$ cat src/rtl/proc_din_sequencer_if.sv
// Bundles the program-load bus and the lab9 DIN/Run/Done handshake of proc_din_sequencer.
// master = sequencer side, slave = processor/loader side.
interface proc_din_sequencer_if #(
    parameter int unsigned AW = 5
);
    logic          Start;
    logic          ld_we;
    logic [AW-1:0] ld_addr;
    logic [8:0]    ld_data;
    logic          Done;
    logic [8:0]    DIN;
    logic          Run;
    logic          Busy;
    logic          Halted;
    logic          Error;
    logic [AW:0]   pc;

    modport master (
        input  Start, ld_we, ld_addr, ld_data, Done,
        output DIN, Run, Busy, Halted, Error, pc
    );

    modport slave (
        output Start, ld_we, ld_addr, ld_data, Done,
        input  DIN, Run, Busy, Halted, Error, pc
    );
endinterface

$ cat src/rtl/proc_din_sequencer.sv
// Feeds a loadable program to the lab9 processor over DIN/Run/Done, one instruction per Done.
// Define SEQ_TIMEOUT_EN to add a 63-cycle WAIT watchdog that halts with Error.
module proc_din_sequencer #(
    parameter int unsigned DEPTH     = 32,
    parameter int unsigned AW        = 5,
    parameter logic [8:0]  HALT_WORD = 9'h1FF
) (
    input logic                   Clock,
    input logic                   Resetn,
    proc_din_sequencer_if.master  bus
);
    localparam logic [2:0]  OP_MVI  = 3'b001;
    localparam logic [AW:0] END_PC  = (AW+1)'(DEPTH);
    localparam logic [AW:0] LAST_PC = (AW+1)'(DEPTH - 1);

    typedef enum logic [2:0] {S_IDLE, S_ISSUE, S_DATA, S_WAIT, S_HALT} state_t;

    state_t      state;
    logic [8:0]  mem [DEPTH];
    logic [8:0]  din_q;
    logic        run_q;
    logic        busy_q;
    logic        halted_q;
    logic        error_q;
    logic [AW:0] pc_q;
`ifdef SEQ_TIMEOUT_EN
    logic [5:0]  wdog;
`endif

    logic [AW:0] disp_pc;
    logic [AW:0] pc_inc1;
    logic [AW:0] pc_inc2;
    logic [8:0]  disp_word;
    logic        disp_end;
    logic        disp_err;
    logic        disp_stop;
    logic        do_dispatch;

    // Dispatch looks at the word at pc (after Done) or at address 0 (after Start).
    always_comb begin
        disp_pc     = (state == S_WAIT) ? pc_q : '0;
        disp_end    = (disp_pc == END_PC);
        disp_word   = mem[disp_pc[AW-1:0]];
        disp_err    = !disp_end && (disp_word != HALT_WORD) &&
                      (disp_word[8:6] == OP_MVI) && (disp_pc == LAST_PC);
        disp_stop   = disp_end || (disp_word == HALT_WORD) || disp_err;
        pc_inc1     = pc_q + (AW+1)'(1);
        pc_inc2     = pc_q + (AW+1)'(2);
        do_dispatch = (((state == S_IDLE) || (state == S_HALT)) && bus.Start) ||
                      ((state == S_WAIT) && bus.Done);
    end

    always_ff @(posedge Clock or negedge Resetn) begin
        if (!Resetn) begin
            state    <= S_IDLE;
            din_q    <= '0;
            run_q    <= 1'b0;
            busy_q   <= 1'b0;
            halted_q <= 1'b0;
            error_q  <= 1'b0;
            pc_q     <= '0;
`ifdef SEQ_TIMEOUT_EN
            wdog     <= '0;
`endif
        end else if (do_dispatch) begin
            pc_q <= disp_pc;
`ifdef SEQ_TIMEOUT_EN
            wdog <= '0;
`endif
            if (disp_stop) begin
                state    <= S_HALT;
                din_q    <= '0;
                run_q    <= 1'b0;
                busy_q   <= 1'b0;
                halted_q <= 1'b1;
                error_q  <= disp_err;
            end else begin
                state    <= S_ISSUE;
                din_q    <= disp_word;
                run_q    <= 1'b1;
                busy_q   <= 1'b1;
                halted_q <= 1'b0;
                error_q  <= 1'b0;
            end
        end else begin
            case (state)
                S_ISSUE: begin
                    run_q <= 1'b0;
                    if (din_q[8:6] == OP_MVI) begin
                        state <= S_DATA;
                        din_q <= mem[pc_inc1[AW-1:0]];
                    end else begin
                        state <= S_WAIT;
                        pc_q  <= pc_inc1;
                    end
                end
                S_DATA: begin
                    state <= S_WAIT;
                    pc_q  <= pc_inc2;
                end
                S_WAIT: begin
`ifdef SEQ_TIMEOUT_EN
                    // Reaching 62 here means this is the 63rd WAIT cycle without Done.
                    if (wdog == 6'd62) begin
                        state    <= S_HALT;
                        din_q    <= '0;
                        busy_q   <= 1'b0;
                        halted_q <= 1'b1;
                        error_q  <= 1'b1;
                        wdog     <= '0;
                    end else begin
                        wdog <= wdog + 6'd1;
                    end
`endif
                end
                default: ;
            endcase
        end
    end

    always_ff @(posedge Clock) begin
        if (bus.ld_we && !busy_q)
            mem[bus.ld_addr] <= bus.ld_data;
    end

    assign bus.DIN    = din_q;
    assign bus.Run    = run_q;
    assign bus.Busy   = busy_q;
    assign bus.Halted = halted_q;
    assign bus.Error  = error_q;
    assign bus.pc     = pc_q;
endmodule
$ cat src/flat_wrapper.sv
// flat-port wrapper written by rule: the top's interface ports become plain ports
module proc_din_sequencer_flat 
#(
    parameter int unsigned DEPTH     = 32,
    parameter int unsigned AW        = 5,
    parameter logic [8:0]  HALT_WORD = 9'h1FF
)
  (Clock, Resetn, bus_Start, bus_ld_we, bus_ld_addr, bus_ld_data, bus_Done, bus_DIN, bus_Run, bus_Busy, bus_Halted, bus_Error, bus_pc);
  proc_din_sequencer_if #(.AW(AW)) bus_i ();
  input logic Clock;
  input logic Resetn;
  input wire logic [$bits(bus_i.Start)-1:0] bus_Start;
  input wire logic [$bits(bus_i.ld_we)-1:0] bus_ld_we;
  input wire logic [$bits(bus_i.ld_addr)-1:0] bus_ld_addr;
  input wire logic [$bits(bus_i.ld_data)-1:0] bus_ld_data;
  input wire logic [$bits(bus_i.Done)-1:0] bus_Done;
  output wire logic [$bits(bus_i.DIN)-1:0] bus_DIN;
  output wire logic [$bits(bus_i.Run)-1:0] bus_Run;
  output wire logic [$bits(bus_i.Busy)-1:0] bus_Busy;
  output wire logic [$bits(bus_i.Halted)-1:0] bus_Halted;
  output wire logic [$bits(bus_i.Error)-1:0] bus_Error;
  output wire logic [$bits(bus_i.pc)-1:0] bus_pc;
  assign bus_i.Start = bus_Start;
  assign bus_i.ld_we = bus_ld_we;
  assign bus_i.ld_addr = bus_ld_addr;
  assign bus_i.ld_data = bus_ld_data;
  assign bus_i.Done = bus_Done;
  assign bus_DIN = bus_i.DIN;
  assign bus_Run = bus_i.Run;
  assign bus_Busy = bus_i.Busy;
  assign bus_Halted = bus_i.Halted;
  assign bus_Error = bus_i.Error;
  assign bus_pc = bus_i.pc;
  proc_din_sequencer #(.DEPTH(DEPTH), .AW(AW), .HALT_WORD(HALT_WORD)) u_core (.Clock(Clock), .Resetn(Resetn), .bus(bus_i));
endmodule
$ cat config.mk
export PLATFORM = asap7
export DESIGN_NAME = proc_din_sequencer_flat
export DESIGN_NICKNAME = d
export VERILOG_FILES = /design/src/rtl/proc_din_sequencer_if.sv /design/src/rtl/proc_din_sequencer.sv /design/src/flat_wrapper.sv
export SDC_FILE = /design/constraint.sdc
export NUM_CORES = 1
export LEC_CHECK = 0
export ABC_AREA = 1
export BUFFER_PORTS_ARGS = -buffer_cell BUFx2_ASAP7_75t_R
export CAP_MARGIN = 5
export CORE_MARGIN = 0.75
export CORE_UTILIZATION = 60
export CORNER = BC
export CTS_CLUSTER_SIZE = 25
export DETAILED_ROUTE_END_ITERATION = 8
export HOLD_SLACK_MARGIN = 5.0
export PLACE_DENSITY = 0.76
export REMOVE_ABC_BUFFERS = 1
export SLEW_MARGIN = 20
export SYNTH_ARGS = -nofsm -noshare
export SYNTH_HDL_FRONTEND = slang
export SYNTH_SLANG_ARGS = --single-unit
$ cat constraint.sdc
# times in ps, capacitances in fF
create_clock -name Clock -period 370 [get_ports Clock]
set_input_delay 55.5 -clock Clock [delete_from_list [all_inputs] [get_ports Clock]]
set_output_delay 55.5 -clock Clock [all_outputs]
set_load 0.5 [all_outputs]
## Yosys cells after proc, flatten, opt, wreduce, memory -nomap -nowiden

Memory sizes are Yosys's and may differ from the RTL's.
Index checks and enable logic that the tools add are counted.

- Div/mod/pow operators: 0
- $lt $le $gt $ge: 0
- Shifts and indexed selects: 0
- Reductions and logical operators: 18
- Multipliers: 0
- $add $sub $neg: 2
- Mux-type cells: 19
- Eq/ne operators: 11
- Bitwise operators: 0

Operators with widths:

| cell | count |
|---|---|
| 9-bit two-way mux | 4 |
| 6-bit two-way mux | 3 |
| 6-bit one-hot mux with 2 select lines | 1 |
| 3-bit by 1-bit == test with 1-bit output, second input constant | 3 |
| 9-bit == test, second input constant | 1 |
| 9-bit inequality test, second input constant | 1 |
| 1-bit two-way mux | 8 |
| 6-bit by 1-bit adder with 6-bit output, second input constant | 1 |
| 6-bit by 2-bit adder with 6-bit output, second input constant | 1 |
| 3-bit by 2-bit == test with 1-bit output, second input constant | 2 |
| 6-bit by 5-bit == test with 1-bit output, second input constant | 1 |
| 6-bit == test, second input constant | 1 |
| 1-bit logical AND | 6 |
| 3-bit two-way mux | 2 |
| 3-bit one-hot mux with 2 select lines | 1 |
| 1-bit logical OR | 4 |
| 2-bit AND reduction | 2 |
| 2-bit nonzero test | 2 |
| 3-bit == test, second input constant | 1 |
| 3-bit zero test | 1 |
| 3-bit by 2-bit inequality test with 1-bit output, second input constant | 1 |
| 3-bit nonzero test | 1 |
| 1-bit zero test | 2 |

- Input bits: 19
- Bits in writable memories: 288
- Logic and storage cells: 58
- Output and inout port bits: 19
- Memories kept: 1
- Register bits: 22
- Memory bits (read-only): 0
- Bits in latches: 0

Memories:

| name | depth | bits a word | read ports | clocked after memory_dff | write ports | RTL line | RTL |
|---|---|---|---|---|---|---|---|
| u_core.mem | 32 | 9 | 2 | 0 | 1 | proc_din_sequencer.sv:19 | `logic [8:0] mem [DEPTH];` |

## Longest topological paths before layout

- Depth after elaboration: 10
- Gate-level depth with buffers: 18
- Depth with buffers taken out: 15

## Least setup slack after synthesis

OpenSTA, ideal clock, no wires.

- Path kind: reg-to-reg
- Start: reg u_core.state[2]
- End: reg u_core.state[0]
- Setup time: 15.2 ps
- Period minus slack after synthesis: 321.9 ps
- Cell stages (with the launch flop): 19
- Required time: 354.8 ps
- Path buffers: 3
- Data arrival time: 306.7 ps
- Setup slack: 48.1 ps
- Cell sequence: DFFASRHQNx1 INVx1 NOR3x1 NAND2x1 BUFx3 BUFx3 NOR2x1 OAI21x1 AOI21x1 AOI21x1 NAND2x1 NAND2x1 NOR2x1 NAND2x1 NOR2x1 AOI21x1 BUFx6f AOI21x1 OAI21x1

- Longest elaborated chain between the ends: 10
- Elaborated cells between the ends (all ways): 26
- Those cells by class: eq/ne: 9; mux: 4; reduce/logical: 12; memory: 1

RTL lines:

| element | RTL line | RTL |
|---|---|---|
| start, declared | proc_din_sequencer.sv:18 | `state_t state;` |
| start signal, assigned | proc_din_sequencer.sv:55 | `state <= S_IDLE;` |
| start signal, assigned | proc_din_sequencer.sv:71 | `state <= S_HALT;` |
| start signal, assigned | proc_din_sequencer.sv:78 | `state <= S_ISSUE;` |
| 3-bit by 2-bit == test with 1-bit output | proc_din_sequencer.sv:41, proc_din_sequencer.sv:50 |  |
| 6-bit two-way mux | proc_din_sequencer.sv:41 | `disp_pc = (state == S_WAIT) ? pc_q : '0;` |
| memory 32 x 9 bit or 6-bit == test (tied branches) | -- |  |
| 9-bit inequality test or 1-bit zero test (tied branches) | proc_din_sequencer.sv:44 | `disp_err = !disp_end && (disp_word != HALT_WORD) &&` |
| 1-bit logical AND (2 in series) | proc_din_sequencer.sv:44 |  |
| 1-bit logical AND | proc_din_sequencer.sv:45 | `(disp_word[8:6] == OP_MVI) && (disp_pc == LAST_PC);` |
| 1-bit logical OR | proc_din_sequencer.sv:46 | `disp_stop = disp_end \|\| (disp_word == HALT_WORD) \|\| disp_err;` |
| 3-bit two-way mux | proc_din_sequencer.sv:70 | `if (disp_stop) begin` |
| 3-bit two-way mux | proc_din_sequencer.sv:65 | `end else if (do_dispatch) begin` |

Parallel ways exist; a longest one is shown, timed or not. The select of a mux whose other input is x is not followed.
A chain may end at the register's enable or synchronous reset.

## Worst setup path after layout

- Start: reg u_core.state[0]
- End: reg u_core.din_q[1], in the netlist u_core.bus.DIN[1]

- Longest elaborated chain between the ends: 10
- Elaborated cells between the ends (all ways): 26
- Those cells by class: eq/ne: 8; mux: 3; reduce/logical: 14; memory: 1

RTL lines:

| element | RTL line | RTL |
|---|---|---|
| 3-bit by 2-bit == test with 1-bit output | proc_din_sequencer.sv:41, proc_din_sequencer.sv:50 |  |
| 6-bit two-way mux | proc_din_sequencer.sv:41 |  |
| memory 32 x 9 bit or 6-bit == test (tied branches) | -- |  |
| 9-bit inequality test or 1-bit zero test (tied branches) | proc_din_sequencer.sv:44 |  |
| 1-bit logical AND (2 in series) | proc_din_sequencer.sv:44 |  |
| 1-bit logical AND | proc_din_sequencer.sv:45 |  |
| 1-bit logical OR | proc_din_sequencer.sv:46 |  |
| 9-bit two-way mux | proc_din_sequencer.sv:70 |  |
| 9-bit two-way mux | proc_din_sequencer.sv:65 |  |
| end signal, assigned | proc_din_sequencer.sv:79 | `din_q <= disp_word;` |
| end signal, assigned | proc_din_sequencer.sv:91 | `din_q <= mem[pc_inc1[AW-1:0]];` |
| end, declared | proc_din_sequencer.sv:20 | `logic [8:0] din_q;` |

Parallel ways exist; a longest one is shown, timed or not.

==> results.sh <==
export IMPL_status="finished, final reports clean"
export IMPL_clkLatencyLatePin_ps=70
export IMPL_io_pins=38
export IMPL_wire_per_inst_um=2.75
export IMPL_min_period_ps=360
export IMPL_io_buffers=37
export IMPL_worstPathRequired_ps=421
export IMPL_yosys_area_top_type="DFFHQNx1"
export IMPL_first_pass_iters=4
export IMPL_routed_wl_m3_um=3450
export IMPL_place_ws_ps=21.0
export IMPL_synth_seq_cells=310
export IMPL_slowest_stage="DFFASRHQNx1"
export IMPL_final_common_cell="NOR2x1"
export IMPL_drv_slew=0
export IMPL_rrSetupSlack_ps=10
export IMPL_setup_viol=0
export IMPL_grt_overflow=0
export IMPL_final_cell_mix="NOR2x1, INVx1, AO21x1, DFFHQNx1, NAND2x1"
export IMPL_place_gp_congestion=0.630
export IMPL_drc_errors=0
export IMPL_nFillCells=2517
export IMPL_criticalPathCategory="reg2reg"
export IMPL_synth_cell_area_um2=279
export IMPL_ir_drop_mv=14.1
export IMPL_cts_sinks=310
export IMPL_relSlewSlack=0.522
export IMPL_holdWs_ps=7.76
export IMPL_cap_violations=0
export IMPL_yosysSeqAreaShare=0.331
export IMPL_synth_area_leaders="DFFHQNx1, NOR2x1, AO21x1, NAND2x1, AOI21x1"
export IMPL_layout_nets=2401
export IMPL_rr_startpoint="u_core.state[0]"
export IMPL_ys_warn_count=1
export IMPL_vias_per_cell=8.25
export IMPL_die_y_um=23.1
export IMPL_cp_arrival_ps=411
export IMPL_die_area_um2=531
export IMPL_initial_core_util=0.606
export IMPL_crit_fanout=31
export IMPL_reg2reg_depth=15
export IMPL_vias=21036
export IMPL_placementRows=79
export IMPL_dp_cells=2515
export IMPL_layout_setup_ws_ps=10.0
export IMPL_clk_pin_slew_ps=13
export IMPL_wl_m4_um=1120
export IMPL_routedLengthm2_um=2290
export IMPL_cp_cell_sequence="NOR3x1 -> NAND2x2 -> BUFx6f -> NAND2x1 -> AOI21x1 -> OAI21x1 -> NOR2x1 -> OAI21x1 -> NAND2x1 -> NAND3x1 -> NOR2x1 -> AOI21x1 -> BUFx6f -> NAND3x1 -> AOI21x1"
export IMPL_cts_root_buffer="BUFx8"
export IMPL_final_core_util=0.629
export IMPL_netlist_instances=2404
export IMPL_track_usage=0.156
export IMPL_power_density_mw_per_mm2=23400
export IMPL_cts_buffer_depth=3
export IMPL_fin_crit_sh=0.973
export IMPL_grt_pass1_vias=18057
export IMPL_clock_skew_ps=7.27
export IMPL_synthToLayoutAreaGrowth_pct=3.77
export IMPL_first_iter_violations=548
export IMPL_max_stage_delay_ps=58
export IMPL_worst_pin_slew_ps=153
export IMPL_cts_buffers=18
export IMPL_async_flop_share=0.0710
export IMPL_grt_max_degree=52
export IMPL_core_um2=460
export IMPL_ys_flop_type="DFFHQNx1"
export IMPL_worst_hold_path_type="in2async"
export IMPL_final_cells=2551
export IMPL_p_leak_nw=173
export IMPL_detail_route_antenna_nets=0
export IMPL_diodes=0
export IMPL_hold_viol_final=0
export IMPL_cts_htree_levels=1
export IMPL_fmax_mhz=2780
export IMPL_synth_top_area_share=0.301
export IMPL_cpMostUsedCell="AOI21x1"
export IMPL_worst_setup_path_end_kind="flop"
export IMPL_finalSetupTns_ps=0
export IMPL_die_w_um=23.1
export IMPL_rsz0062_at_grt="no"
export IMPL_ys_types=36
export IMPL_post_route_cells_drive_above_1_share=0.114
export IMPL_startpoint_type="flop"
export IMPL_path_buf_inv=2
export IMPL_synth_area_per_cell_um2=0.116
export IMPL_drt_total_wl_um=7010
export IMPL_cts_tree="done"
export IMPL_grt_pass1_wl_um=10300
export IMPL_cpLargestDelayFamily="simple AND/OR/NAND/NOR gates"
export IMPL_dpl_hpwl_um=4770
export IMPL_worst_r2r_endpoint="u_core.bus.DIN[1]"
through the flow:
step                      total power (W)  area, um^2
after floorplan                   0.00524         266
after global placement            0.00577         282
after detailed placement          0.00580         282
after CTS                         0.00672         289
after global routing              0.00694         289
final                             0.00678         289
repair_timing:
item / 4_1_cts / 5_1_grt
hold buffers: 1 / 0
endpoints found under the hold margin: 22 / 0
endpoints found under the setup margin: 0 / 15
resized for setup: 0 / 3
setup buffers: 0 / 4
flip-flops by register name, summed over array words and instances (netlist names):
name and flops:
u_core.bus.Error 1, u_core.state 3, u_core.bus.pc 6, u_core.bus.Busy 1, u_core.bus.DIN 9, u_core.bus.Halted 1, u_core.bus.Run 1, u_core.mem 288
cells by family (layout without fill, tap and decap cells):
kind of cell | Yosys count | count (layout) | share of synthesized area
compound gates | 836 | 836 | 0.324
xor+xnor | 2 | 2 | 0.00115
buf+inv | 516 | 484 | 0.102
flops | 310 | 310 | 0.331
other cells | 1 | 22 | 0.000157
simple gates | 739 | 739 | 0.241
worst max-delay path by stage:
stage | from | endpoint | slack, ps | depth (start not counted)
2_1_floorplan | u_core.bus.pc[0] | u_core.state[0] | -571 | 12
3_3_place_gp | u_core.state[0] | u_core.state[0] | 26 | 17
3_5_place_dp | u_core.state[0] | u_core.state[0] | 21 | 17
4_1_cts | u_core.state[0] | u_core.bus.DIN[1] | 17 | 17
5_1_grt | u_core.state[0] | u_core.bus.DIN[1] | 0.4 | 16
6_report | u_core.state[0] | u_core.bus.DIN[1] | 10 | 15
final cells by class:
class	instances	area [um^2]	share of cell area
timing repair buffer	115	11.4	0.0393
tie	22	0.962	0.00333
tap	158	4.61	0.0159
clock buffer	27	6.52	0.0225
multi-input combinational	1577	158	0.547
inverter	338	14.9	0.0514
sequential	310	92.3	0.319
clock inverter	4	0.306	0.00106
Yosys cell counts (26+ instances only):
| cell | count |
|---|---|
| AND2x2 | 28 |
| NAND2x1 | 256 |
| OA21x2 | 74 |
| AOI21x1 | 146 |
| AO21x1 | 329 |
| AO221x1 | 32 |
| DFFHQNx1 | 288 |
| BUFx2 | 147 |
| INVx1 | 332 |
| BUFx3 | 26 |
| NOR2x1 | 389 |
| OAI21x1 | 135 |
| AO22x1 | 92 |
power breakdown:
part	switching, W	total, W	internal, W	leakage (nW)
Combinational	0.00233	0.00371	0.00138	118
Sequential	0.000187	0.00212	0.00193	49.2
Clock	0.000464	0.000952	0.000489	6.54
Total	0.00298	0.00678	0.00380	173
routing by layer:
metal / part of all wire / track usage
M2: 0.33 / 0.373
M3: 0.49 / 0.326
M4: 0.16 / 0.0309
M5: 0.021 / 0.0260
M6: 0 / 0
M7: 0.00029 / 0
(Power assumes the default switching activity.)
